**src/rtl/store_forward_queue.sv**
```systemverilog
// store_forward_queue: in-order store queue. Stores wait for address, data and
// ROB commit, then drain oldest-first to memory. Loads get a same-cycle
// youngest-match forward or a stall answer.
module store_forward_queue #(
  parameter int DEPTH  = 8,
  parameter int DATA_W = 32,
  parameter int ADDR_W = 32,
  parameter int ID_W   = 6
) (
  input  logic                     clk,
  input  logic                     nrst,
  input  logic                     alloc_valid,
  output logic                     alloc_ready,
  input  logic [ID_W-1:0]          alloc_id,
  input  logic [DATA_W-1:0]        alloc_data,
  input  logic                     alloc_data_ready,
  input  logic [ID_W-1:0]          alloc_data_tag,
  input  logic                     addr_valid,
  input  logic [ID_W-1:0]          addr_id,
  input  logic [ADDR_W-1:0]        addr,
  input  logic                     cdb_valid,
  input  logic [ID_W-1:0]          cdb_tag,
  input  logic [DATA_W-1:0]        cdb_data,
  input  logic                     commit_valid,
  input  logic [ID_W-1:0]          commit_id,
  input  logic                     flush,
  input  logic                     ld_valid,
  input  logic [ADDR_W-1:0]        ld_addr,
  output logic                     ld_hit,
  output logic [DATA_W-1:0]        ld_data,
  output logic                     ld_stall,
  output logic                     mem_valid,
  input  logic                     mem_ready,
  output logic [ADDR_W-1:0]        mem_addr,
  output logic [DATA_W-1:0]        mem_data,
  output logic [ID_W-1:0]          mem_id,
  output logic [$clog2(DEPTH):0]   count,
  output logic                     err_commit
);

  localparam int PW = $clog2(DEPTH);
  localparam int CW = PW + 1;

  // Per-entry state
  logic [DEPTH-1:0]  r_valid;
  logic [DEPTH-1:0]  r_addr_rdy;
  logic [DEPTH-1:0]  r_data_rdy;
  logic [DEPTH-1:0]  r_committed;
  logic [ID_W-1:0]   r_id   [DEPTH];
  logic [ID_W-1:0]   r_tag  [DEPTH];
  logic [ADDR_W-1:0] r_addr [DEPTH];
  logic [DATA_W-1:0] r_data [DEPTH];

  // Pointers carry a wrap bit above the slot index
  logic [PW:0]       r_head;
  logic [PW:0]       r_cmt;
  logic [PW:0]       r_tail;
  logic [CW-1:0]     r_count;
  logic              r_err;

  logic [PW-1:0]     w_head_idx;
  logic [PW-1:0]     w_cmt_idx;
  logic [PW-1:0]     w_tail_idx;
  logic              w_full;
  logic              w_push;
  logic              w_mem_valid;
  logic              w_pop;
  logic              w_commit_ok;
  logic [PW:0]       w_cmt_next;
  logic [CW-1:0]     w_flush_n;
  logic [DEPTH-1:0]  w_flush_hit;
  logic              w_match;
  logic [PW-1:0]     w_match_idx;
  logic              w_unres;
  logic              w_ld_stall;
  logic              w_ld_hit;

  assign w_head_idx  = r_head[PW-1:0];
  assign w_cmt_idx   = r_cmt[PW-1:0];
  assign w_tail_idx  = r_tail[PW-1:0];
  assign w_full      = (r_count == CW'(DEPTH));
  assign w_push      = alloc_valid && !w_full && !flush;
  assign w_mem_valid = r_valid[w_head_idx] && r_addr_rdy[w_head_idx] &&
                       r_data_rdy[w_head_idx] && r_committed[w_head_idx];
  assign w_pop       = w_mem_valid && mem_ready;
  // Only the entry at the commit pointer may commit; anything else is an ordering error
  assign w_commit_ok = commit_valid && (r_cmt != r_tail) && r_valid[w_cmt_idx] &&
                       (r_id[w_cmt_idx] == commit_id);
  assign w_cmt_next  = r_cmt + {{PW{1'b0}}, w_commit_ok};
  assign w_flush_n   = flush ? (r_tail - w_cmt_next) : {CW{1'b0}};

  // Mark the slots between the post-commit pointer and tail as flushed
  always_comb begin
    logic [PW-1:0] v_off;
    v_off       = {PW{1'b0}};
    w_flush_hit = {DEPTH{1'b0}};
    for (int i = 0; i < DEPTH; i++) begin
      v_off = PW'(i) - w_cmt_next[PW-1:0];
      if (flush && ({1'b0, v_off} < w_flush_n)) begin
        w_flush_hit[i] = 1'b1;
      end else begin
        w_flush_hit[i] = 1'b0;
      end
    end
  end

  // Load scan oldest to youngest so the last match seen is the youngest one
  always_comb begin
    logic [PW-1:0] v_idx;
    v_idx       = {PW{1'b0}};
    w_match     = 1'b0;
    w_match_idx = {PW{1'b0}};
    w_unres     = 1'b0;
    for (int k = 0; k < DEPTH; k++) begin
      v_idx   = w_head_idx + PW'(k);
      w_unres = w_unres | (r_valid[v_idx] & ~r_addr_rdy[v_idx]);
      if (r_valid[v_idx] && r_addr_rdy[v_idx] && (r_addr[v_idx] == ld_addr)) begin
        w_match     = 1'b1;
        w_match_idx = v_idx;
      end else begin
        w_match     = w_match;
        w_match_idx = w_match_idx;
      end
    end
  end

  assign w_ld_stall = ld_valid && (w_unres || (w_match && !r_data_rdy[w_match_idx]));
  assign w_ld_hit   = ld_valid && !w_ld_stall && w_match;

  assign alloc_ready = !w_full;
  assign ld_stall    = w_ld_stall;
  assign ld_hit      = w_ld_hit;
  assign ld_data     = w_ld_hit ? r_data[w_match_idx] : {DATA_W{1'b0}};
  assign mem_valid   = w_mem_valid;
  assign mem_addr    = w_mem_valid ? r_addr[w_head_idx] : {ADDR_W{1'b0}};
  assign mem_data    = w_mem_valid ? r_data[w_head_idx] : {DATA_W{1'b0}};
  assign mem_id      = w_mem_valid ? r_id[w_head_idx]   : {ID_W{1'b0}};
  assign count       = r_count;
  assign err_commit  = r_err;

  // Entry storage: CDB/address capture, commit mark, push, pop, then flush wins
  always_ff @(posedge clk or negedge nrst) begin
    if (!nrst) begin
      r_valid     <= {DEPTH{1'b0}};
      r_addr_rdy  <= {DEPTH{1'b0}};
      r_data_rdy  <= {DEPTH{1'b0}};
      r_committed <= {DEPTH{1'b0}};
      for (int i = 0; i < DEPTH; i++) begin
        r_id[i]   <= {ID_W{1'b0}};
        r_tag[i]  <= {ID_W{1'b0}};
        r_addr[i] <= {ADDR_W{1'b0}};
        r_data[i] <= {DATA_W{1'b0}};
      end
    end else begin
      for (int i = 0; i < DEPTH; i++) begin
        if (r_valid[i] && !r_data_rdy[i] && cdb_valid && (r_tag[i] == cdb_tag)) begin
          r_data[i]     <= cdb_data;
          r_data_rdy[i] <= 1'b1;
        end
        if (r_valid[i] && addr_valid && (r_id[i] == addr_id)) begin
          r_addr[i]     <= addr;
          r_addr_rdy[i] <= 1'b1;
        end
        if (w_commit_ok && (PW'(i) == w_cmt_idx)) begin
          r_committed[i] <= 1'b1;
        end
        if (w_push && (PW'(i) == w_tail_idx)) begin
          r_valid[i]     <= 1'b1;
          r_id[i]        <= alloc_id;
          r_tag[i]       <= alloc_data_tag;
          r_addr[i]      <= {ADDR_W{1'b0}};
          r_addr_rdy[i]  <= 1'b0;
          r_committed[i] <= 1'b0;
          if (alloc_data_ready) begin
            r_data[i]     <= alloc_data;
            r_data_rdy[i] <= 1'b1;
          end else if (cdb_valid && (cdb_tag == alloc_data_tag)) begin
            r_data[i]     <= cdb_data;
            r_data_rdy[i] <= 1'b1;
          end else begin
            r_data[i]     <= {DATA_W{1'b0}};
            r_data_rdy[i] <= 1'b0;
          end
        end
        if ((w_pop && (PW'(i) == w_head_idx)) || w_flush_hit[i]) begin
          r_valid[i]     <= 1'b0;
          r_addr_rdy[i]  <= 1'b0;
          r_data_rdy[i]  <= 1'b0;
          r_committed[i] <= 1'b0;
        end
      end
    end
  end

  // Pointers, occupancy and the sticky commit-order error
  always_ff @(posedge clk or negedge nrst) begin
    if (!nrst) begin
      r_head  <= {(PW+1){1'b0}};
      r_cmt   <= {(PW+1){1'b0}};
      r_tail  <= {(PW+1){1'b0}};
      r_count <= {CW{1'b0}};
      r_err   <= 1'b0;
    end else begin
      r_head  <= r_head + {{PW{1'b0}}, w_pop};
      r_cmt   <= w_cmt_next;
      if (flush) begin
        r_tail <= w_cmt_next;
      end else begin
        r_tail <= r_tail + {{PW{1'b0}}, w_push};
      end
      r_count <= r_count + {{PW{1'b0}}, w_push} - {{PW{1'b0}}, w_pop} - w_flush_n;
      if (commit_valid && !w_commit_ok) begin
        r_err <= 1'b1;
      end
    end
  end

endmodule

```
**config.mk**
```make
export PLATFORM = ihp-sg13g2
export DESIGN_NAME = store_forward_queue
export DESIGN_NICKNAME = d
export VERILOG_FILES = /design/src/rtl/store_forward_queue.sv
export SDC_FILE = /design/constraint.sdc
export NUM_CORES = 2
export LEC_CHECK = 0
export BUFFER_PORTS_ARGS = -buffer_cell sg13g2_buf_2
export CAP_MARGIN = 20
export CORE_UTILIZATION = 64
export CTS_CLUSTER_SIZE = 7
export DETAILED_ROUTE_END_ITERATION = 10
export PLACE_DENSITY = 0.93
export REMOVE_ABC_BUFFERS = 1
export SLEW_MARGIN = 10
export SYNTH_ARGS = -nofsm -noshare
export SYNTH_HDL_FRONTEND = slang
export SYNTH_SLANG_ARGS = --single-unit
```
**constraint.sdc**
```tcl
create_clock -name clk -period 4.35 [get_ports clk]
set_input_delay 0.87 -clock clk [delete_from_list [all_inputs] [get_ports clk]]
set_output_delay 0.87 -clock clk [all_outputs]
set_load 0.03 [all_outputs]
```
## Word-level counts from Yosys, hierarchy flattened

Cells that the tools add are included.

- RAM bits: 0
- Word-level logic and storage cells: 606
- Bits of input ports: 168
- Memories kept: 0
- Bits in read-only memories: 0
- Bits in registers: 657
- Latch bits: 0
- Output and inout port bits: 111

- Mux-type cells: 230
- Bitwise gates (word level): 33
- Magnitude comparators: 28
- Divide/modulo/power cells: 0
- Reductions and logical operators: 175
- Eq/ne operators: 49
- Shift operators: 0
- Add/sub/neg operators: 22
- Multipliers: 0

Operators by type and width:

| kind | number |
|---|---|
| 32-bit 2-to-1 mux | 57 |
| 32-bit binary-select mux with 3-bit select | 10 |
| 32-bit equality test | 8 |
| 1-bit 2-to-1 mux | 126 |
| 6-bit equality test | 18 |
| 1-bit logical AND | 102 |
| 3-bit nonzero test | 24 |
| 1-bit binary-select mux with 3-bit select | 20 |
| 2-bit nonzero test | 24 |
| 4-bit greater-or-equal comparator (second input constant) | 10 |
| 3-bit by 4-bit less-than comparator with 1-bit output (second input constant) | 10 |
| 3-bit NOT with 4-bit output | 10 |
| 6-bit binary-select mux with 3-bit select | 2 |
| 3-bit equality test (first input constant) | 12 |
| 3-bit by 4-bit less-than comparator with 1-bit output | 8 |
| 6-bit 2-to-1 mux | 5 |
| 3-bit 2-to-1 mux | 8 |
| 2-bit by 3-bit equality test with 1-bit output (first input constant) | 6 |
| 4-bit by 1-bit adder with 4-bit output | 4 |
| 1-bit zero test | 13 |
| 3-bit adder (second input constant) | 4 |
| 3-bit subtractor (first input constant) | 4 |
| 1-bit by 3-bit equality test with 1-bit output (first input constant) | 3 |
| 3-bit zero test | 3 |
| 13 further kinds | 46 |

## Depth between registers and ports, before layout

- Word-level depth: 24
- Mapped depth: 24
- Depth with buffers taken out: 14

## Worst setup path after synthesis

No wires, ideal clock.

- Kind: input to output
- Start point: input port ld_addr[7]
- End point: output port ld_data[0]
- Setup slack: 0.466 ns
- Buffers on the path: 6
- Stages on the path: 17
- Required time: 3.480 ns
- Arrival: 3.014 ns
- Cells stage by stage: buf_1 -> buf_1 -> xnor2_1 -> nand4_1 -> nor4_2 -> nand3_1 -> buf_4 -> mux2_1 -> a221oi_1 -> nor3_2 -> nor2_2 -> buf_4 -> buf_16 -> buf_16 -> mux4_1 -> nand2b_1 -> a21oi_1

- Cells in the longest elaborated chain, start to end: 20
- Elaborated cells on any way between the ends: 46
- Those cells by class: eq/ne: 8; mux: 22; bitwise: 1; reduce/logical: 15

RTL lines:

| item | RTL line | text |
|---|---|---|
| start, declared | 28 | `input logic [ADDR_W-1:0] ld_addr,` |
| 32-bit equality test | 117 | `if (r_valid[v_idx] && r_addr_rdy[v_idx] && (r_addr[v_idx] == ld_addr)) begin` |
| 1-bit logical AND | 117 |  |
| 3-bit 2-to-1 mux (8 in a row) | 117 |  |
| 1-bit binary-select mux with 3-bit select | 127 | `assign w_ld_stall = ld_valid && (w_unres \|\| (w_match && !r_data_rdy[w_match_idx]));` |
| 1-bit 2-to-1 mux (not written as such) | 127 |  |
| 1-bit zero test | 127 |  |
| 1-bit logical AND | 127 |  |
| 1-bit logical OR | 127 |  |
| 1-bit logical AND | 127 |  |
| 1-bit zero test | 128 | `assign w_ld_hit = ld_valid && !w_ld_stall && w_match;` |
| 1-bit logical AND (2 in a row) | 128 |  |
| 32-bit 2-to-1 mux (*) | 133 | `assign ld_data = w_ld_hit ? r_data[w_match_idx] : {DATA_W{1'b0}};` |
| end, declared | 30 | `output logic [DATA_W-1:0] ld_data,` |

Every way passes the cells marked *; elsewhere a longest branch is shown, timed or not. The select of a mux whose other input is x is not followed.

## Final worst setup path

- Start point: register r_head[2]
- End point: output port ld_data[14]

- Cells in the longest elaborated chain, start to end: 24
- Elaborated cells on any way between the ends: 148
- Those cells by class: add/sub: 7; eq/ne: 8; mux: 78; bitwise: 32; reduce/logical: 23

RTL lines:

| item | RTL line | text |
|---|---|---|
| start, declared | 55 | `logic [PW:0] r_head;` |
| start signal, assigned | 198 | `r_head <= {(PW+1){1'b0}};` |
| start signal, assigned | 204 | `r_head <= r_head + {{PW{1'b0}}, w_pop};` |
| 3-bit by 1-bit adder with 3-bit output or 3-bit NOT with 4-bit output (tied branches) | 115, 117 |  |
| 3-bit NOT with 4-bit output (not written as such) or 32-bit binary-select mux with 3-bit select (tied branches) | 117 |  |
| 32-bit binary-select mux with 3-bit select or 32-bit 2-to-1 mux (tied branches) | 117 |  |
| 32-bit 2-to-1 mux (not written as such) | 117 |  |
| 32-bit 2-to-1 mux (not written as such) or 32-bit equality test (tied branches) | 117 |  |
| 32-bit equality test or 1-bit logical AND (tied branches) | 117 |  |
| 1-bit logical AND or 3-bit 2-to-1 mux (tied branches) | 117 |  |
| 3-bit 2-to-1 mux (7 in a row) | 117 |  |
| 1-bit binary-select mux with 3-bit select | 127 |  |
| 1-bit 2-to-1 mux (not written as such) | 127 |  |
| 1-bit zero test | 127 |  |
| 1-bit logical AND | 127 |  |
| 1-bit logical OR | 127 |  |
| 1-bit logical AND | 127 |  |
| 1-bit zero test | 128 |  |
| 1-bit logical AND (2 in a row) | 128 |  |
| 32-bit 2-to-1 mux (*) | 133 |  |

Marks and branches as above.

==> results.yml <==
timing:
  max-slew-margin-rel_pct: 57.29
  fin_worst_skew_ns: 0.02174
  worst_pin_slew_ns: 1.071
  finalSetupViolCount: 34
  max_freq_mhz: 202.7
  setup_ws_ns: -0.5827
  fin_crit_sh_pct: 113.4
  drv_fanout: 1
  drv_slew: 0
  rsz0062_at_grt: "true"
  finalHoldViolCount: 0
  min_period_ns: 4.933
floorplanning:
  die_y_um: 437.3
  ios: 279
  die_w_um: 437.3
  initial_core_util_pct: 64.35
  coreArea_um2: 161000
  num_tap_cells: 0
  core.rowCount: 106
  die_area_um2: 191300
detailed_routing:
  routedWlPerCell_um: 48.49
  drt_pass1_iterations: 5
  ant_nets: 0
  vias: 56711
  first_iter_violations: 8245
  wirelength_um: 312100
  drc_errors: 0
  viasPerCell: 8.810
outcome:
  violations: "fanout limit, setup timing"
  outcome: "finished, violations left"
setup_path:
  cp.depth: 22
  rr_worst_depth: 16
  path_buf_inv: 8
  critPathLaunchType: "flop"
  cpLargestDelayFamily: "compound AO/OA/AOI/OAI gates"
  critPathKind: "flop to output port"
  cp_slowest_cell: "a221oi_1"
  critPathRequiredTime_ns: 3.48
  cp_cell_sequence: "buf_16, buf_16, buf_8, mux2_2, mux2_1, a221oi_1, xnor2_1, nand4_1, nor4_2, buf_2, nand4_1, buf_2, nand2_2, a221oi_1, or3_1, a221oi_1, a221oi_1, o21ai_1, buf_8, buf_8, a21oi_2, buf_8"
  cp.arrival_ns: 4.06
  cp_max_fo: 8
  cp-end-kind: "output port"
  crit_path_max_incr_delay_ns: 0.37
power:
  p_int_mw: 15.12
  p_comb_share_pct: 16.1
  p_sw_share_pct: 22.69
  p_per_area_nw_per_um2: 175.8
  clkPwrFrac_pct: 29.6
  seq_power_share_pct: 54.3
  peakVddDrop_uv: 5826
  cellLeakagePower_nw: 4137
  p_switching_mw: 4.438
place:
  dp_hpwl_um: 224200
  place.gp.congestion: 0.7637
  placed_cells: 6225
  port_buffers: 278
clock_network:
  clkLatencyLatePin_ns: 0.36
  h-tree-depth: 4
  cts_root_buf: "buf_16"
  path_clk_slew_ns: 0.03
  cts.sinks: 656
  cts_made_buffers: 111
  cts_tree: "built"
  cts_max_path_buffers: 3
layout:
  drive_gt1_share_pct: 12.51
  fillers: 6063
  final-seq-area_um2: 32140
  fin_cells: 6437
  final_nets: 6603
  multiInputGateArea_um2: 60740
  final_core_util_pct: 69.12
  area_growth_pct: 7.403
global_route:
  busiest_layer: "Metal2"
  antenna_found_initial: 0
  gr-usage-metal2_pct: 46.95
  grt_max_degree: 17
  grt_pass1_vias: 51604
  overflow: 0
  grtUsagemetal4_pct: 6.669
  metal3_usage_pct: 28.29
  grt_pass1_wl_um: 439700
  track_usage_pct: 20.09
synth:
  yosys_register_bits: 656
  ys_types: 41
  ys.flop_type: "dfrbpq_1"
  syn-cell-area_um2: 103600
  ys_seq_area_share_pct: 31.02
  ys_warn_count: 1
  postSynthCellCount: 5983
  syn_area_per_cell_um2: 17.32
worst_hold_path:
  holdCritPathClass: "flop to flop"
  hold_path_depth: 1
flow_run:
  cap_violations: 0
-- cells in the mapped netlist (all sizes together) (22+ instances only) --
cell,number,area (um2)
or2,33,299.4
mux4,413,15740
a21oi,426,4033
a21o,40,509.8
nand3,137,1243
dfrbpq,656,32140
xnor2,306,4442
nor2b,130,1183
nand2,654,4754
inv,103,569.7
a22oi,82,889.6
xor2,50,725.8
and4,22,319.3
o21ai,285,2586
nor2,181,1321
mux2,879,15950
nand3b,37,469.9
nor4,48,631.4
nand4,101,1100
and3,30,381.0
a221oi,45,653.2
and2,183,1660
nand2b,102,925.3
nor3,43,419.1
buf,980,10420
-- logic make-up (layout without fill, tap and decap cells) --
family	count (synthesis)	in the layout	synth area share, %
flops	656	656	31.02
compound gates	878	878	8.371
buf+inv	1083	1536	10.61
other cells	0	1	0
simple gates	1718	1718	14.42
xor+xnor	356	356	4.988
mux	1292	1292	30.59
-- area by class of cell --
cell class	instances	area share, %
flip-flops and latches	656	28.89
diodes	1	0.004892
clock inverters	1	0.006523
multi-input cells	4244	54.59
clock buffers	113	4.607
inverters	103	0.5251
repair buffers	1319	11.38
-- power by group through the flow --
stage	logic, mW	registers [mW]	clock network (mW)
after global routing	3.30	10.7	5.94
after global placement	2.67	10.5	0
after floorplan	2.06	10.3	0
after CTS	2.99	10.6	5.71
after detailed placement	2.85	10.6	0
final	3.15	10.6	5.79
-- placed cells by master, fill, tap and decap left out, types with 39 or more instances in the layout --
| master | netlist | final |
|---|---|---|
| buf_1 | 744 | 737 |
| a21oi_2 | 31 | 40 |
| nand2b_1 | 102 | 102 |
| a21oi_1 | 395 | 386 |
| nand3_1 | 137 | 137 |
| nor2_1 | 179 | 177 |
| nand2_1 | 652 | 647 |
| and2_1 | 183 | 181 |
| dfrbpq_1 | 656 | 653 |
| a221oi_1 | 45 | 45 |
| a21o_1 | 39 | 39 |
| inv_1 | 100 | 98 |
| buf_4 | 47 | 82 |
| nor2b_1 | 129 | 129 |
| a22oi_1 | 82 | 82 |
| xor2_1 | 50 | 50 |
| buf_8 | 101 | 89 |
| nand4_1 | 101 | 101 |
| xnor2_1 | 306 | 306 |
| o21ai_1 | 285 | 285 |
| mux4_1 | 413 | 413 |
| mux2_1 | 876 | 866 |
| buf_2 | 56 | 403 |
| buf_16 | 32 | 121 |
-- state kept, by name, summed over array words and instances (netlist names) --
| signal | cells |
|---|---|
| r_addr_rdy | 8 |
| r_data | 256 |
| r_addr | 256 |
| r_id | 48 |
| err_commit | 1 |
| r_tail | 4 |
| r_committed | 8 |
| r_data_rdy | 8 |
| r_tag | 48 |
| r_head | 3 |
| r_cmt | 4 |
| count | 4 |
| r_valid | 8 |
-- routing by layer --
layer,routed length (um),vias up
Metal1,-,22849
Metal2,124700,26229
Metal3,120500,6813
Metal4,59510,820
Metal5,7393,-
-- per-stage QoR --
stage | setup TNS, ns | total power [mW] | hold WS [ns] | setup WS, ns | area [um2]
4_1_cts | -9.082 | 19.24 | 0.2911 | -0.2852 | 110600
3_3_place_gp | -1.858 | 13.14 | 0.2762 | -0.08656 | 103700
6_report | -18.75 | 19.56 | 0.2942 | -0.5827 | 111300
5_1_grt | -21.07 | 19.93 | 0.3042 | -0.6448 | 111300
2_1_floorplan | -1383.56 | 12.33 | 0.2617 | -16.73 | 93170
3_5_place_dp | -9.661 | 13.40 | 0.2748 | -0.3101 | 103700
-- worst paths after layout --
path / from / end / slack, ns
worst max-delay path: r_head[2] / ld_data[14] / -0.58
worst min-delay path: err_commit / err_commit / 0.29
worst max register to register: r_cmt[1] / r_addr_rdy[5] / 0.55
worst min register to register: err_commit / err_commit / 0.29
max in group asynchronous: nrst / r_tag[21] / 2.16
min in group asynchronous: nrst / r_data[241] / 1.01
-- repair_timing --
item | in CTS | in global routing
pin swaps | 104 | 44
setup buffers | 71 | 28
resized for setup | 215 | 73
hold buffers | 0 | 0
endpoints found under the setup margin | 38 | 38
(Power assumes the default switching activity.)
